**src/rtl/ledpwm_multi.sv**
```systemverilog
// ledpwm_multi: multi-channel LED PWM controller.
// One shared prescaler and sawtooth ramp drive every channel. Each channel
// compares its level (off / static / breathe / blink) against the ramp.
// Configuration lands in shadow registers and is committed to the active
// registers only on the last cycle of a PWM period, so outputs never glitch.
module ledpwm_multi #(
  parameter int NCH           = 4,
  parameter int PWM_W         = 8,
  parameter int PRESCALE      = 250,
  parameter int BLINK_PERIODS = 32
) (
  input  logic             clk,
  input  logic             arst,
  input  logic             cfg_we,
  input  logic [3:0]       cfg_ch,
  input  logic [1:0]       cfg_mode,
  input  logic [PWM_W-1:0] cfg_duty,
  output logic [NCH-1:0]   led,
  output logic             period_end
);

  localparam int PC_W = (PRESCALE > 1) ? $clog2(PRESCALE) : 1;
  localparam int BC_W = (BLINK_PERIODS > 1) ? $clog2(BLINK_PERIODS) : 1;
  localparam logic [PC_W-1:0]  PC_LAST   = PC_W'(PRESCALE - 1);
  localparam logic [BC_W-1:0]  BC_LAST   = BC_W'(BLINK_PERIODS - 1);
  localparam logic [4:0]       NCH_L     = 5'(NCH);
  localparam logic [PWM_W:0]   BRE_STEP  = {{PWM_W{1'b0}}, 1'b1};
  localparam logic [PWM_W-1:0] RAMP_LAST = {PWM_W{1'b1}};

  typedef enum logic [1:0] {
    MODE_OFF     = 2'd0,
    MODE_STATIC  = 2'd1,
    MODE_BREATHE = 2'd2,
    MODE_BLINK   = 2'd3
  } mode_e;

  // shared timebase
  logic [PC_W-1:0]  pcnt_q, pcnt_d;
  logic [PWM_W-1:0] ramp_q, ramp_d;
  logic             pend_q, pend_d;
  logic             tick_s;
  logic             pend_s;
  logic             wr_ok_s;

  // per-channel configuration and animation state
  mode_e            shadow_mode_q [NCH];
  mode_e            shadow_mode_d [NCH];
  logic [PWM_W-1:0] shadow_duty_q [NCH];
  logic [PWM_W-1:0] shadow_duty_d [NCH];
  mode_e            act_mode_q    [NCH];
  mode_e            act_mode_d    [NCH];
  logic [PWM_W-1:0] act_duty_q    [NCH];
  logic [PWM_W-1:0] act_duty_d    [NCH];
  logic [PWM_W-1:0] bre_q         [NCH];
  logic [PWM_W-1:0] bre_d         [NCH];
  logic             dir_down_q    [NCH];  // 0 = rising, 1 = falling
  logic             dir_down_d    [NCH];
  logic [BC_W-1:0]  bcnt_q        [NCH];
  logic [BC_W-1:0]  bcnt_d        [NCH];
  logic             phase_off_q   [NCH];  // 0 = blink ON phase, 1 = OFF phase
  logic             phase_off_d   [NCH];
  logic [PWM_W-1:0] level_s       [NCH];
  logic [NCH-1:0]   led_q, led_d;

  assign tick_s  = (pcnt_q == PC_LAST);
  assign pend_s  = tick_s && (ramp_q == RAMP_LAST);
  assign wr_ok_s = cfg_we && ({1'b0, cfg_ch} < NCH_L);

  // Prescaler, ramp, and a registered period_end that lines up with pend_s.
  always_comb begin
    if (tick_s) begin
      pcnt_d = {PC_W{1'b0}};
      ramp_d = ramp_q + {{(PWM_W-1){1'b0}}, 1'b1};
    end else begin
      pcnt_d = pcnt_q + {{(PC_W-1){1'b0}}, 1'b1};
      ramp_d = ramp_q;
    end
    pend_d = (pcnt_d == PC_LAST) && (ramp_d == RAMP_LAST);
  end

  // Shadow writes, period-boundary commit and breathe/blink stepping.
  always_comb begin
    for (int i = 0; i < NCH; i++) begin
      shadow_mode_d[i] = shadow_mode_q[i];
      shadow_duty_d[i] = shadow_duty_q[i];
      act_mode_d[i]    = act_mode_q[i];
      act_duty_d[i]    = act_duty_q[i];
      bre_d[i]         = bre_q[i];
      dir_down_d[i]    = dir_down_q[i];
      bcnt_d[i]        = bcnt_q[i];
      phase_off_d[i]   = phase_off_q[i];

      if (wr_ok_s && (cfg_ch == 4'(i))) begin
        shadow_mode_d[i] = mode_e'(cfg_mode);
        shadow_duty_d[i] = cfg_duty;
      end else begin
        shadow_mode_d[i] = shadow_mode_q[i];
        shadow_duty_d[i] = shadow_duty_q[i];
      end

      // The commit reads shadow_*_q, so a write in this same cycle waits a period.
      if (pend_s) begin
        act_mode_d[i] = shadow_mode_q[i];
        act_duty_d[i] = shadow_duty_q[i];
        if (shadow_mode_q[i] != act_mode_q[i]) begin
          bre_d[i]       = {PWM_W{1'b0}};
          dir_down_d[i]  = 1'b0;
          bcnt_d[i]      = {BC_W{1'b0}};
          phase_off_d[i] = 1'b0;
        end else begin
          case (shadow_mode_q[i])
            MODE_BREATHE: begin
              if (!dir_down_q[i]) begin
                if (({1'b0, bre_q[i]} + BRE_STEP) >= {1'b0, shadow_duty_q[i]}) begin
                  bre_d[i]      = shadow_duty_q[i];
                  dir_down_d[i] = 1'b1;
                end else begin
                  bre_d[i]      = bre_q[i] + {{(PWM_W-1){1'b0}}, 1'b1};
                  dir_down_d[i] = 1'b0;
                end
              end else begin
                if (bre_q[i] > shadow_duty_q[i]) begin
                  bre_d[i]      = shadow_duty_q[i];
                  dir_down_d[i] = 1'b1;
                end else if (bre_q[i] <= {{(PWM_W-1){1'b0}}, 1'b1}) begin
                  bre_d[i]      = {PWM_W{1'b0}};
                  dir_down_d[i] = 1'b0;
                end else begin
                  bre_d[i]      = bre_q[i] - {{(PWM_W-1){1'b0}}, 1'b1};
                  dir_down_d[i] = 1'b1;
                end
              end
            end
            MODE_BLINK: begin
              if (bcnt_q[i] == BC_LAST) begin
                bcnt_d[i]      = {BC_W{1'b0}};
                phase_off_d[i] = !phase_off_q[i];
              end else begin
                bcnt_d[i]      = bcnt_q[i] + {{(BC_W-1){1'b0}}, 1'b1};
                phase_off_d[i] = phase_off_q[i];
              end
            end
            default: begin
              bre_d[i]  = bre_q[i];
              bcnt_d[i] = bcnt_q[i];
            end
          endcase
        end
      end else begin
        act_mode_d[i] = act_mode_q[i];
        act_duty_d[i] = act_duty_q[i];
      end
    end
  end

  // Per-channel level selection and comparison against the ramp.
  always_comb begin
    for (int i = 0; i < NCH; i++) begin
      case (act_mode_q[i])
        MODE_OFF:     level_s[i] = {PWM_W{1'b0}};
        MODE_STATIC:  level_s[i] = act_duty_q[i];
        MODE_BREATHE: level_s[i] = bre_q[i];
        MODE_BLINK:   level_s[i] = phase_off_q[i] ? {PWM_W{1'b0}} : act_duty_q[i];
        default:      level_s[i] = {PWM_W{1'b0}};
      endcase
      led_d[i] = (level_s[i] > ramp_q);
    end
  end

  // State registers; arst clears everything so all channels come up OFF.
  always_ff @(posedge clk or posedge arst) begin
    if (arst) begin
      pcnt_q        <= {PC_W{1'b0}};
      ramp_q        <= {PWM_W{1'b0}};
      pend_q        <= 1'b0;
      led_q         <= {NCH{1'b0}};
      shadow_mode_q <= '{default: MODE_OFF};
      shadow_duty_q <= '{default: {PWM_W{1'b0}}};
      act_mode_q    <= '{default: MODE_OFF};
      act_duty_q    <= '{default: {PWM_W{1'b0}}};
      bre_q         <= '{default: {PWM_W{1'b0}}};
      dir_down_q    <= '{default: 1'b0};
      bcnt_q        <= '{default: {BC_W{1'b0}}};
      phase_off_q   <= '{default: 1'b0};
    end else begin
      pcnt_q        <= pcnt_d;
      ramp_q        <= ramp_d;
      pend_q        <= pend_d;
      led_q         <= led_d;
      shadow_mode_q <= shadow_mode_d;
      shadow_duty_q <= shadow_duty_d;
      act_mode_q    <= act_mode_d;
      act_duty_q    <= act_duty_d;
      bre_q         <= bre_d;
      dir_down_q    <= dir_down_d;
      bcnt_q        <= bcnt_d;
      phase_off_q   <= phase_off_d;
    end
  end

  assign led        = led_q;
  assign period_end = pend_q;

endmodule

```
**config.mk**
```make
export PLATFORM = asap7
export DESIGN_NAME = ledpwm_multi
export DESIGN_NICKNAME = d
export VERILOG_FILES = /design/src/rtl/ledpwm_multi.sv
export SDC_FILE = /design/constraint.sdc
export NUM_CORES = 1
export LEC_CHECK = 0
export BUFFER_PORTS_ARGS = -buffer_cell BUFx2_ASAP7_75t_R
export CORE_MARGIN = 1
export CORE_UTILIZATION = 59
export CORNER = BC
export CTS_BUF_LIST = BUFx2_ASAP7_75t_R BUFx4_ASAP7_75t_R BUFx8_ASAP7_75t_R
export CTS_CLUSTER_DIAMETER = 8
export DETAILED_ROUTE_END_ITERATION = 16
export GPL_TIMING_DRIVEN = 0
export PLACE_DENSITY = 0.81
export SYNTH_ARGS = -nofsm -noshare
export SYNTH_HDL_FRONTEND = slang
export SYNTH_SLANG_ARGS = --single-unit
```
**constraint.sdc**
```tcl
# times in ps, capacitances in fF
create_clock -name clk -period 333 [get_ports clk]
set_input_delay 66.6 -clock clk [delete_from_list [all_inputs] [get_ports clk]]
set_output_delay 66.6 -clock clk [all_outputs]
set_load 0.5 [all_outputs]
```
# Yosys cells after proc, flatten, opt, wreduce, memory -nomap -nowiden
# Index checks and enable logic that the tools add are counted.
# totals
ff_bits	161
inputBits	17
out_inout_bits	5
word_cells	228
# classes
add_sub_neg	18
n_lt_le_gt_ge	17
n_eq_ne	35
muxes	82
n_reduce_logical	40
# op_table
op	count
$mux W8	30
$pmux W8 S4	4
$gt A8 B8 Y1	8
$mux W5	12
$add A8 B1 Y8 const B	6
$add A8 B1 Y9 const B	4
$ge A9 B8 Y1	4
$mux W1	36
$eq A2 B2 Y1 const B	16
$eq A8 B8 Y1 const B	4
$le A8 B1 Y1 const B	4
$sub A8 B1 Y8 const B	4
$reduce_bool A2 Y1	12
$add A5 B1 Y5 const B	4
$eq A5 B5 Y1 const B	4
$reduce_and A2 Y1	8
$reduce_and A3 Y1	4
$eq A2 B1 Y1 const B	4
$eq A4 B2 Y1 const B	2
$logic_not A2 Y1	4
$ne A2 B2 Y1	4
$logic_and A1 B1 Y1	7
$eq A4 B1 Y1 const B	1
$logic_not A1 Y1	4
other kinds (2)	2

# Logic depth before layout (Yosys ltp)
# Gate-level depths: netlist of run 1.
# logic_depth
ltp_word	6
ltp_mapped	12
depth_no_buf	10

# Least setup slack after synthesis of run 1
# No wires, ideal clock.
# synth_timing
path_type	flip-flop to flip-flop
from	register bre_q[19] (netlist bit)
to	register bre_q[16] (netlist bit)
t_arrival_ps	316.2
t_required_ps	318.5
path_slack_ps	2.3
stages_incl_launch_ff	13
path_buffers	2
period_less_slack_ps	330.7
cell_sequence	DFFASRHQNx1 > BUFx6f > OR5x1 > BUFx3 > OR3x2 > INVx1 > FAx1 > AOI211x1 > AO21x1 > AO31x2 > OR2x2 > AND5x1 > OR3x2
# synth_between
elab_chain_len	6
word_cells_on_any_way	10
cone_classes	1 x add/sub; 3 x order compare; 6 x mux
# synth_rtl
item	line	rtl
from (decl)	54	logic [PWM_W-1:0] bre_q [NCH];
from (signal assigned)	194	bre_q <= bre_d;
$add A8 B1 Y9 or $le A8 B1 Y1 (tied branches)	114, 125	
$ge A9 B8 Y1 or $mux W8 (tied branches)	114, 125	
$mux W8, on equally long branches	114, 122	
$mux W8 (*)	113	if (!dir_down_q[i]) begin
$mux W8 (*)	111	case (shadow_mode_q[i])
$mux W8 (*)	105	if (shadow_mode_q[i] != act_mode_q[i]) begin
# Mark *: on every way between the ends. The rest lies on a longest branch, timed or not. The select of a mux whose other input is x is not followed.
# A chain may end at the register's enable or synchronous reset.

# Worst setup path in the final report of run 1
# layout_timing
from	register bre_q[20] (netlist bit)
to	register bre_q[16] (netlist bit)
# Same word-level chain as after synthesis.

==> impl_summary.txt, run 1 <==
----------------------------------------------------
[Global route]
  GR Util All Layers ... between 10% and 20%
  Number of global-route vias before repair ... around 13000
  Total grt overflow ... 0
  Pin count of the biggest net entering global routing ... 48
  First-pass GRT wire length ... between 6000 and 7000 um

[Clock tree]
  TritonCTS clock tree ... built
  Clock transition at the registers of the reported paths ... roughly 15 ps
  Deepest level of the CTS H-tree ... 4
  Post-CTS Hold Fix Bufs ... 0
  Number of buffers on the longest clock path ... 2
  Clock insertion delay at the later pin of the skew report ... 62 ps
  CTS buffer count ... 17
  Clock sink total ... 161
  Clk root buf ... BUFx4

[Timing]
  Final setup violating endpoints ... 0
  Max frequency ... roughly 3000 MHz
  Final hold slack ... 18.0 ps
  Setup tns final ... 0 ps
  Post-route clock period utilization ... a little under 100%
  Clock skew ... ~5.2 ps
  Final Critical Period ... about 330 ps
  Number of max-slew violations in the final report ... 0
  Slew of the pin with the lowest slew margin ... roughly 96 ps
  Slew HR ... between 60% and 70%
  Unrepaired setup endpoints after global routing ... false
  Final hold viol count ... 0

[Setup path]
  Cell mode on critical path ... OR3x2
  Critical Path AT ... 372 ps
  Slowest cell delay on critical path ... about 43 ps
  Critical path launch point ... bre_q[20]$_DFFE_PP0P_
  Worst Path Class, Setup ... flip-flop to flip-flop
  Crit path max fanout ... 5
  Chain of cells forming the critical path ... BUFx6f, OR5x1, BUFx3, OR3x2, INVx2, FAx1, AOI211x1, AO21x2, AO31x2, OR2x2, AND5x1, OR3x2
  CP max-delay cell ... DFFASRHQNx1
  Required time at the endpoint of the critical path ... roughly 380 ps
  FF-to-FF Start ... bre_q[20]$_DFFE_PP0P_
  Kind of end point of the critical path ... flip-flop
  Startpoint type of the worst setup path ... flip-flop

[Route]
  Detailed Route Iter0 Violations ... 414
  Routed wire length ... just over 4000 um
  M4 wirelength from detailed routing ... roughly 520 um
  DR pass1 iterations ... 4
  Via total after detailed routing ... between 10000 and 15000
  DRC violations left ... 0
  Detail-routed via count per cell ... 8.02
  M2 Wirelength ... between 1000 and 1500 um
  Wire per inst ... ~2.3 um
  Routed wl M3 ... between 2000 and 2500 um
  Number of routed nets with antenna violations ... 0

[Yosys]
  Gate count of the mapped netlist ... about 1400
  Post-synthesis async set-or-reset flop share ... between 90% and 100%
  Synth area leader ... DFFASRHQNx1
  Prevailing post-synth register cell ... DFFASRHQNx1
  Mean cell area of the mapped netlist ... 0.131 sq um
  Unique cell type count in the Yosys netlist ... 46
  Yosys synthesis warning count ... 1
  Area share of the largest cell type after synthesis ... between 30 and 40%
  Flops & latches, synth ... ~160
  Netlist area before placement ... between 150 and 200 sq um
  Register area share after synthesis ... 33.1%
  Top-count cell post-synth ... DFFASRHQNx1
  Commonest cells in the netlist ... 161 x DFFASRHQNx1, 141 x NAND2x1, 121 x INVx1
  Area contributors post-synth ... DFFASRHQNx1 33%, NAND2x1 6.7%, OA21x2 6.4%

[Die]
  Top-Level Pins ... 22
  Initial core utilization ... around 60%
  Core Box Area ... just over 300 sq um
  Number of standard-cell rows in the floorplan ... 65
  Die extent in x ... 19.7 um
  Area enclosed by the die boundary ... just under 400 sq um
  Height of the chip ... about 20 um

[Power]
  Ratio of total power to cell area ... ~7300 mW/mm^2
  Max rail drop VDD ... approximately 3.3 mV
  Static Leak ... between 0.1 and 0.15 uW

[Finish]
  Final std cell area, no fill ... about 200 sq um
  Area grow syn2layout ... 10.3%
  Diodes inserted ... 0
  Share of final-layout standard cells stronger than drive strength 1 ... ~33%
  Final nets ... 1643

[Min path]
  Min-Delay Path Class ... primary input to async pin

[Placed design]
  Post-place instance area ... slightly below 200 sq um
  Number of port buffers ... 21
  Routability congestion estimate ... roughly 0.60
  Final HPWL from detailed placement ... between 2000 and 3000 um

[Status]
  Status ... finished, final reports clean

[Flow run]
  Maximum capacitance violations ... 0

----------------------------------------------------
[worst max-delay path, delay by kind of cell (launching register included)]
kind                       cells  cell delay (ps)
and+or+nand+nor                5              123
DFF                            1               43
adders and majority gates      1               33
buffers and inverters          3               40
AOI/OAI and AO/OA              3               70
[through the flow]
step	instances	power [uW]	util (%)	setup slack [ps]
after CTS	1762	1480	65.6	1.52
after global routing	1766	1520	65.8	0.0954
after global placement	1722	918	63.6	-13.3
after floorplan	1571	874	-	2.28
after detailed placement	1725	925	63.9	-18.2
final	1766	1480	65.8	6.66
[routing by layer]
| layer | global-route usage [%] | vias up | share of wire (%) |
|---|---|---|---|
| M7 | 0 | - | 0 |
| M6 | 0 | 0 | 0 |
| M5 | 2.46 | 0 | 1.8 |
| M4 | 2.86 | 59 | 13 |
| M3 | 26.6 | 987 | 51 |
| M2 | 30.3 | 7910 | 34 |
| M1 | - | 5206 | - |
[layout make-up]
cell class / count / area [sq um]
plain buffers: 107 / 8.08
clock buffers: 18 / 2.97
clock inverters: 14 / 1.65
fillers: 1596 / 106
inverters: 121 / 5.34
multi-input cells: 1022 / 110
flip-flops and latches: 161 / 61.0
well taps: 130 / 3.79
tie cells: 161 / 7.04
repair buffers: 32 / 3.19
[flip-flops by register name, summed over array words and instances, names as in the netlist]
| name | cells |
|---|---|
| act_duty_q | 32 |
| act_mode_q | 8 |
| bcnt_q | 20 |
| bre_q | 32 |
| dir_down_q | 4 |
| led | 4 |
| pcnt_q | 8 |
| period_end | 1 |
| phase_off_q | 4 |
| ramp_q | 8 |
| shadow_duty_q | 32 |
| shadow_mode_q | 8 |
[power by group]
part           switching (uW)  internal, uW  leakage [uW]
combinational             210           148         0.101
clock                     305           255       0.00347
sequential               44.0           519        0.0171
total                     559           922         0.122
[worst paths after layout]
kind,cells after the start,slack [ps],endpoint
max,12,7,bre_q[16]$_DFFE_PP0P_
min,2,18,period_end$_DFF_PP0_
max reg2reg,12,7,bre_q[16]$_DFFE_PP0P_
min reg2reg,0,30,pcnt_q[0]$_DFF_PP0_
max in group asynchronous,4,205,shadow_duty_q[6]$_DFFE_PP0P_
min in group clk,2,26,shadow_mode_q[1]$_DFFE_PP0P_
[logic make-up after synthesis]
group | after synthesis | share of synthesized area [%]
and+or+nand+nor | 490 | 24.1
DFF | 161 | 33.1
xor gates and xnor gates | 59 | 5.14
adders and majority gates | 19 | 1.47
buffers and inverters | 228 | 7.24
AOI/OAI and AO/OA | 453 | 28.9
other | 1 | 0.0237
[timing repair]
action                                  4_1_cts  5_1_grt
pin swaps                                     2        4
resized for setup                             1        3
cloned                                        1        0
setup buffers                                 4        4
endpoints found under the setup margin        8        6
[placed cells by master, fill, tap and decap left out, types with 10 or more instances in the layout]
master,n
DFFASRHQNx1,161
TIEHIx1,161
NAND2x1,140
BUFx2,122
INVx1,119
OA21x2,116
AO21x1,107
OR3x1,80
AND2x2,64
NOR2x1,55
AND3x1,53
XNOR2x2,52
OR2x2,37
OAI22x1,37
OAI21x1,37
OA211x2,33
AOI21x1,31
OR4x1,21
AO22x1,18
MAJx2,16
BUFx8,16
AO221x1,13
AND4x1,13
BUFx3,12
AO32x1,11
OA31x2,10
Note: power is estimated with default switching activity, not from simulation.
==> inputs of run 2 (changes only) <==
GPL_TIMING_DRIVEN = not set   (was 0)
==> run 2 against run 1 <==
Net effect: die area did not move; design area fell by 1.8%; highest routed layer unchanged; total power rose by 2.2%; register-to-register slack improved by 7 ps; largest power group is now clock; clock-buffer cell count did not move; combinational power fell by 20%; global-route usage fell by 0.45 points.
==> impl_summary.txt, run 2 (synthesized netlist as in run 1, its figures left out) <==
----------------------------------------------------
[Finish]
  Area grow syn2layout ... 8.36% (was 10.3%)
  Final std cell area, no fill ... 200 sq um (was 203 sq um)
  Commonest cells after routing, fill and taps aside ... 161 x DFFASRHQNx1, 161 x TIEHIx1, 141 x NAND2x1 (was 161 x DFFASRHQNx1, 161 x TIEHIx1, 140 x NAND2x1)
  Final nets ... 1579 (was 1643)
  Core Util, Final ... 64.6% (was 65.8%)
  Share of final-layout standard cells stronger than drive strength 1 ... 30.0% (was 32.9%)
  Largest registers ... act_duty_q x32, bre_q x32, shadow_duty_q x32 (unchanged)
  Diodes inserted ... 0 (unchanged)

[Route]
  DR pass1 iterations ... 4 (unchanged)
  Number of routed nets with antenna violations ... 0 (unchanged)
  Wire per inst ... 2.28 um (was 2.30 um)
  Detail-routed via count per cell ... 8.08 (was 8.02)
  DRC violations left ... 0 (unchanged)
  Routed wire length ... 3880 um (was 4060 um)
  Via total after detailed routing ... 13800 (was 14200)
  Detailed Route Iter0 Violations ... 346 (was 414)

[Global route]
  GR Util All Layers ... 12.3% (was 12.8%)
  Number of global-route vias before repair ... 12300 (was 12600)
  Total grt overflow ... 0 (unchanged)
  First-pass GRT wire length ... 6200 um (was 6420 um)
  M3 layer usage reported by global route ... 26.6% (about the same)
  Pin count of the biggest net entering global routing ... 65 (was 48)
  M4 capacity usage during global routing ... 2.73% (was 2.86%)
  Grt peak-use layer ... M2 (unchanged)
  GR M2 Demand/Resource ... 28.5% (was 30.3%)

[Die]
  Core Box Area ... 309 sq um (unchanged)
  Die extent in x ... 19.7 um (unchanged)
  Number of standard-cell rows in the floorplan ... 65 (unchanged)
  Height of the chip ... 19.7 um (unchanged)
  Top-Level Pins ... 22 (unchanged)
  Area enclosed by the die boundary ... 387 sq um (unchanged)
  Initial core utilization ... 59.6% (unchanged)

[Clock tree]
  Number of buffers on the longest clock path ... 2 (unchanged)
  Cts repair resizes ... 0 (was 1)
  Clock insertion delay at the later pin of the skew report ... 63 ps (was 62 ps)
  Post-CTS Setup Repair Bufs ... 0 (was 4)
  Clock transition at the registers of the reported paths ... 16 ps (was 15 ps)
  CTS buffer count ... 17 (unchanged)
  Clock sink total ... 161 (unchanged)
  Clk root buf ... BUFx4 (unchanged)
  Deepest level of the CTS H-tree ... 4 (unchanged)
  Post-CTS Hold Fix Bufs ... 0 (unchanged)
  TritonCTS clock tree ... built (unchanged)

[Power]
  Ratio of total power to cell area ... 7580 mW/mm^2 (was 7290 mW/mm^2)
  Total power consumption of the routed design ... 1510 uW (was 1480 uW)
  Max rail drop VDD ... 3.33 mV (was 3.26 mV)
  Static Leak ... 0.118 uW (was 0.122 uW)

[Setup path]
  Flop-to-flop setup slack ... 14 ps (was 7 ps)
  Crit path max fanout ... 10 (was 5)
  FF-to-FF Start ... bre_q[20]$_DFFE_PP0P_ (unchanged)
  Required time at the endpoint of the critical path ... 379 ps (about the same)
  Worst flop-to-flop path endpoint ... bre_q[16]$_DFFE_PP0P_ (unchanged)
  Path depth of the worst reg2reg path ... 10 (was 12)
  Worst Path Class, Setup ... flip-flop to flip-flop (unchanged)
  Critical Path AT ... 366 ps (was 372 ps)
  Destination of the critical timing path ... bre_q[16]$_DFFE_PP0P_ (unchanged)
  Startpoint type of the worst setup path ... flip-flop (unchanged)
  Critical path launch point ... bre_q[20]$_DFFE_PP0P_ (unchanged)
  Kind of end point of the critical path ... flip-flop (unchanged)

[Placed design]
  Final HPWL from detailed placement ... 2830 um (was 2980 um)
  Routability congestion estimate ... 0.610 (was 0.602)
  Number of port buffers ... 21 (unchanged)
  Post-place instance area ... 193 sq um (was 198 sq um)

[Timing]
  Setup tns final ... 0 ps (unchanged)
  Post-route clock period utilization ... 95.9% (was 98.0%)
  Slew HR ... 53.9% (was 69.9%)
  Number of max-slew violations in the final report ... 0 (unchanged)
  Clock skew ... 5.71 ps (was 5.23 ps)
  Unrepaired setup endpoints after global routing ... false (unchanged)
  Final hold viol count ... 0 (unchanged)
  Max frequency ... 3130 MHz (was 3060 MHz)
  Final Critical Period ... 319 ps (was 326 ps)
  Slew of the pin with the lowest slew margin ... 148 ps (was 96.5 ps)
  Final setup violating endpoints ... 0 (unchanged)
  Final hold slack ... 16.8 ps (was 18.0 ps)

[Flow run]
  Maximum capacitance violations ... 0 (unchanged)

[Min path]
  Min-Delay Path Class ... primary input to async pin (unchanged)

[Status]
  Status ... finished, final reports clean (unchanged)

----------------------------------------------------
==> run 2: changes by cell type in the layout (fill, tap and decap cells not counted), sizes merged <==
cell | before | now
BUF | 157 | 94
INV | 133 | 128
CKINVDC | 2 | 7
AO31 | 5 | 4
==> run 2: worst min-delay path by stage <==
| stage | to | startpoint | slack, ps |
|---|---|---|---|
| finish | period_end$_DFF_PP0_ | arst | 17 |
| global route | period_end$_DFF_PP0_ | arst | 16 |
| CTS | period_end$_DFF_PP0_ | arst | 19 |
| detailed placement | bcnt_q[19]$_DFFE_PP0P_ | bcnt_q[19]$_DFFE_PP0P_ | 43 |
| global placement | bcnt_q[18]$_DFFE_PP0P_ | bcnt_q[18]$_DFFE_PP0P_ | 42 |
| floorplan | pcnt_q[0]$_DFF_PP0_ | pcnt_q[0]$_DFF_PP0_ | 28 |
==> run 2: critical path: stages (launching register included) <==
cell         delay, ps
DFFASRHQNx1         43
OR5x1               37
OR3x2               30
INVx1               12
FAx1                35
AOI211x1            31
AO21x1              20
AO31x2              30
OR2x2               19
AND5x1              29
OR3x2               14
==> run 2: where the power goes <==
group          switching, uW  internal [uW]
logic                    156            131
registers               93.2            519
clock network            336            279
total                    585            929
==> run 2: area by class of cell <==
cell class	count	area [sq um]
clock buffers	18	3.08
clock inverters	14	3.09
fillers	1575	109
inverters	121	5.32
multi-input cells	1021	110
flip-flops and latches	161	61.0
well taps	130	3.79
tie cells	161	7.04
repair buffers	76	6.46
==> run 2: routing by layer <==
metal	routed length, um	vias to the layer above
M7	0	-
M5	51	0
M3	2030	967
M6	0	0
M1	-	5075
M2	1300	7668
M4	497	45
==> run 2: stage by stage <==
step	cells	setup WS [ps]
after floorplan	1571	2.28
after global placement	1670	24.6
after detailed placement	1670	21.8
after CTS	1702	16.0
after global routing	1702	5.61
final	1702	13.6
==> inputs of run 3 (changes only) <==
--- a/config.mk
+++ b/config.mk
@@ -6,4 +6,5 @@
 export NUM_CORES = 1
 export LEC_CHECK = 0
+export ABC_AREA = 1
 export BUFFER_PORTS_ARGS = -buffer_cell BUFx2_ASAP7_75t_R
 export CORE_MARGIN = 1
==> constraint.sdc (replaced) <==
# times in ps, capacitances in fF
create_clock -name clk -period 333 [get_ports clk]
set_input_delay 33.3 -clock clk [delete_from_list [all_inputs] [get_ports clk]]
set_output_delay 33.3 -clock clk [all_outputs]
set_load 0.5 [all_outputs]
==> run 3 against run 2 <==
Net effect: cell count grew 16%; non-clock buffer count grew 2; design area grew 10%; sequential share of layout area shrank 2.9 points; first-iteration DRC count shrank 29%; clock-buffer cell count grew 2; via count grew 4.6%; total power grew 13%; die area grew 11%.
==> impl_summary.txt, run 3 <==
----------------------------------------------------
[Die]
  Area enclosed by the die boundary ... 429 sq um (was 387 sq um)
  Initial core utilization ... 60.3% (was 59.6%)
  Core Box Area ... 342 sq um (was 309 sq um)
  Height of the chip ... 20.7 um (was 19.7 um)
  Top-Level Pins ... 22 (unchanged)
  Number of standard-cell rows in the floorplan ... 68 (was 65)
  Die extent in x ... 20.7 um (was 19.7 um)

[Timing]
  Post-route worst setup slack ... 28.4 ps (was 13.6 ps)
  Clock skew ... 4.58 ps (was 5.71 ps)
  Final setup violating endpoints ... 0 (unchanged)
  Slew HR ... 49.5% (was 53.9%)
  Final Critical Period ... 305 ps (was 319 ps)
  Setup tns final ... 0 ps (unchanged)
  Max frequency ... 3280 MHz (was 3130 MHz)
  Unrepaired setup endpoints after global routing ... false (unchanged)
  Post-route clock period utilization ... 91.5% (was 95.9%)
  Slew of the pin with the lowest slew margin ... 161 ps (was 148 ps)
  Final hold viol count ... 0 (unchanged)
  Number of max-slew violations in the final report ... 0 (unchanged)

[Power]
  Internal power contribution ... 985 uW (was 929 uW)
  Part of the total power dissipated in the clock network ... 32.7% (was 40.6%)
  Share of total power in sequential cells ... 36.7% (was 40.4%)
  P_sw ... 719 uW (was 585 uW)
  Static Leak ... 0.129 uW (was 0.118 uW)
  Sw Ratio ... 42.2% (was 38.6%)
  Ratio of total power to cell area ... 7730 mW/mm^2 (was 7580 mW/mm^2)
  Max rail drop VDD ... 3.76 mV (was 3.33 mV)
  Combinational power share ... 30.6% (was 19.0%)

[Setup path]
  Crit path max fanout ... 7 (was 10)
  Critical Path AT ... 350 ps (was 366 ps)
  Flop-to-flop setup slack ... 28 ps (was 14 ps)
  Required time at the endpoint of the critical path ... 378 ps (was 379 ps)
  Startpoint type of the worst setup path ... flip-flop (unchanged)
  Critical path launch point ... bre_q[9]$_DFFE_PP0P_ (was bre_q[20]$_DFFE_PP0P_)
  Slowest cell delay on critical path ... 50 ps (was 43 ps)
  Chain of cells forming the critical path ... NOR2x2, NAND3x2, NOR2x1, NAND2x1, INVx1, FAx1, INVx1, OAI21x1, NOR2x1, NAND2x1, OAI21x1, BUFx6f, AND2x2, NOR2x1, OAI21x1 (was OR5x1, OR3x2, INVx1, FAx1, AOI211x1, AO21x1, AO31x2, OR2x2, AND5x1, OR3x2)
  Path depth of the worst reg2reg path ... 15 (was 10)
  Worst flop-to-flop path endpoint ... bre_q[15]$_DFFE_PP0P_ (was bre_q[16]$_DFFE_PP0P_)
  Kind of end point of the critical path ... flip-flop (unchanged)
  FF-to-FF Start ... bre_q[9]$_DFFE_PP0P_ (was bre_q[20]$_DFFE_PP0P_)
  Worst Path Class, Setup ... flip-flop to flip-flop (unchanged)
  CP max-delay cell ... DFFASRHQNx1 (unchanged)

[Min path]
  Worst Hold Path Cells ... 3
  Hold Path Origin ... cfg_mode[1]
  Min-Delay Path Class ... primary input to flip-flop (was primary input to async pin)
  Min-Delay Endpoint ... shadow_mode_q[3]$_DFFE_PP0P_

[Finish]
  Diodes inserted ... 0 (unchanged)
  Share of final-layout standard cells stronger than drive strength 1 ... 18.7% (was 30.0%)
  Largest registers ... act_duty_q x32, bre_q x32, shadow_duty_q x32 (unchanged)
  Final nets ... 1846 (was 1579)
  Area grow syn2layout ... 6.78% (was 8.36%)
  Commonest cells after routing, fill and taps aside ... 251 x NOR2x1, 210 x INVx1, 179 x NAND2x1 (was 161 x DFFASRHQNx1, 161 x TIEHIx1, 141 x NAND2x1)
  Most common library cell in the layout ignoring fill and taps ... NOR2x1

[Flow run]
  Maximum capacitance violations ... 0 (unchanged)

[Route]
  Detailed Route Iter0 Violations ... 246 (was 346)
  M4 wirelength from detailed routing ... 511 um (was 497 um)
  M2 Wirelength ... 1460 um (was 1300 um)
  Number of routed nets with antenna violations ... 0 (unchanged)
  DRC violations left ... 0 (unchanged)
  DR pass1 iterations ... 4 (unchanged)
  Routed wl M3 ... 2080 um (was 2030 um)
  Via total after detailed routing ... 14400 (was 13800)
  Routed wire length ... 4080 um (was 3880 um)
  Wire per inst ... 2.07 um (was 2.28 um)
  Detail-routed via count per cell ... 7.28 (was 8.08)

[Placed design]
  Number of port buffers ... 21 (unchanged)
  Final HPWL from detailed placement ... 3070 um (was 2830 um)
  Routability congestion estimate ... 0.580 (was 0.610)
  Setup slack at placement ... 17.3 ps (was 21.8 ps)

[Yosys]
  Top-count cell post-synth ... NOR2x1 (was DFFASRHQNx1)
  Area share of the largest cell type after synthesis ... 29.6% (was 33.1%)
  Netlist area before placement ... 206 sq um (was 184 sq um)
  Gate count of the mapped netlist ... 1662 (was 1411)
  Prevailing post-synth register cell ... DFFASRHQNx1 (unchanged)
  Yosys synthesis warning count ... 1 (unchanged)
  Register area share after synthesis ... 29.6% (was 33.1%)
  Flops & latches, synth ... 161 (unchanged)
  Unique cell type count in the Yosys netlist ... 43 (was 46)
  Area contributors post-synth ... DFFASRHQNx1 30%, NOR2x1 11%, OAI21x1 8.1% (was DFFASRHQNx1 33%, NAND2x1 6.7%, OA21x2 6.4%)
  Mean cell area of the mapped netlist ... 0.124 sq um (was 0.131 sq um)
  Commonest cells in the netlist ... 251 x NOR2x1, 211 x INVx1, 179 x NAND2x1 (was 161 x DFFASRHQNx1, 141 x NAND2x1, 121 x INVx1)
  Post-synthesis async set-or-reset flop share ... 100% (unchanged)
  Synth area leader ... DFFASRHQNx1 (unchanged)

[Clock tree]
  Deepest level of the CTS H-tree ... 4 (unchanged)
  CTS buffer count ... 17 (unchanged)
  Clk root buf ... BUFx4 (unchanged)
  TritonCTS clock tree ... built (unchanged)
  Cts repair resizes ... 0 (unchanged)
  Clock insertion delay at the later pin of the skew report ... 61 ps (was 63 ps)
  Clock transition at the registers of the reported paths ... 15 ps (was 16 ps)
  Clock sink total ... 161 (unchanged)
  Number of buffers on the longest clock path ... 2 (unchanged)

[Global route]
  Number of global-route vias before repair ... 13000 (was 12300)
  Total grt overflow ... 0 (unchanged)
  First-pass GRT wire length ... 6580 um (was 6200 um)
  Pin count of the biggest net entering global routing ... 71 (was 65)
  GR Util All Layers ... 11.7% (was 12.3%)

[Status]
  Status ... finished, final reports clean (unchanged)

----------------------------------------------------
run 3: how the worst max path moves through the flow:
stage | cells after the start | slack, ps | to
after floorplan | 16 | 36 | bre_q[9]$_DFFE_PP0P_
after global placement | 15 | 24 | bre_q[14]$_DFFE_PP0P_
after detailed placement | 15 | 17 | bre_q[15]$_DFFE_PP0P_
after CTS | 15 | 13 | bre_q[15]$_DFFE_PP0P_
after global routing | 15 | 16 | bre_q[15]$_DFFE_PP0P_
final | 15 | 28 | bre_q[15]$_DFFE_PP0P_
run 3: cell families (layout without fill, tap and decap cells):
group                      after synthesis  count (layout)  share of synthesized area [%]
and+or+nand+nor                        646             646                           31.0
AOI/OAI and AO/OA                      437             437                           23.1
adders and majority gates               19              19                           1.31
buffers and inverters                  318             335                           8.77
DFF                                    161             161                           29.6
xor gates and xnor gates                80              80                           6.23
other                                    1             161                         0.0212
run 3: final cells by class:
cell class | count | area (sq um)
clock buffer | 20 | 3.22
clock inverter | 12 | 1.20
fill | 1768 | 122
inverter | 225 | 10.1
multi-input combinational | 1182 | 127
sequential | 161 | 61.0
tap | 136 | 3.97
tie | 161 | 7.04
timing repair buffer | 78 | 6.59
run 3: per-layer routing:
layer / share of wire [%] / track usage [%]
M2: 36 / 29.0
M3: 51 / 24.4
M4: 13 / 2.18
M5: 0.69 / 1.40
M6: 0 / 0
M7: 0 / 0
run 3: power groups by stage:
stage	clock network, uW	registers [uW]	logic (uW)
3_5_place_dp	0	636	516
5_1_grt	584	629	544
2_1_floorplan	0	578	525
4_1_cts	561	625	520
6_report	558	625	521
3_3_place_gp	0	635	509
run 3: worst max-delay path, delay by kind of cell, from the launching register on:
| kind | cells | cell delay [ps] |
|---|---|---|
| AOI/OAI and AO/OA | 3 | 40 |
| and+or+nand+nor | 8 | 116 |
| DFF | 1 | 50 |
| buffers and inverters | 3 | 46 |
| adders and majority gates | 1 | 31 |
run 3: through the flow:
stage | cell area [sq um] | util [%] | instances | hold WS [ps] | total power (uW)
detailed placement | 215 | 62.9 | 1931 | 38.8 | 1150
global placement | 215 | 62.9 | 1931 | 38.1 | 1140
global route | 220 | 64.4 | 1975 | 0.495 | 1760
CTS | 220 | 64.4 | 1974 | 0.400 | 1710
finish | 220 | 64.4 | 1975 | 2.84 | 1700
floorplan | 213 | - | 1822 | 36.2 | 1100
run 3: timing repair:
item,CTS,global route
hold buffers,11,0
hold endpoints to repair,58,0
setup buffers,0,1
setup endpoints to repair,0,2
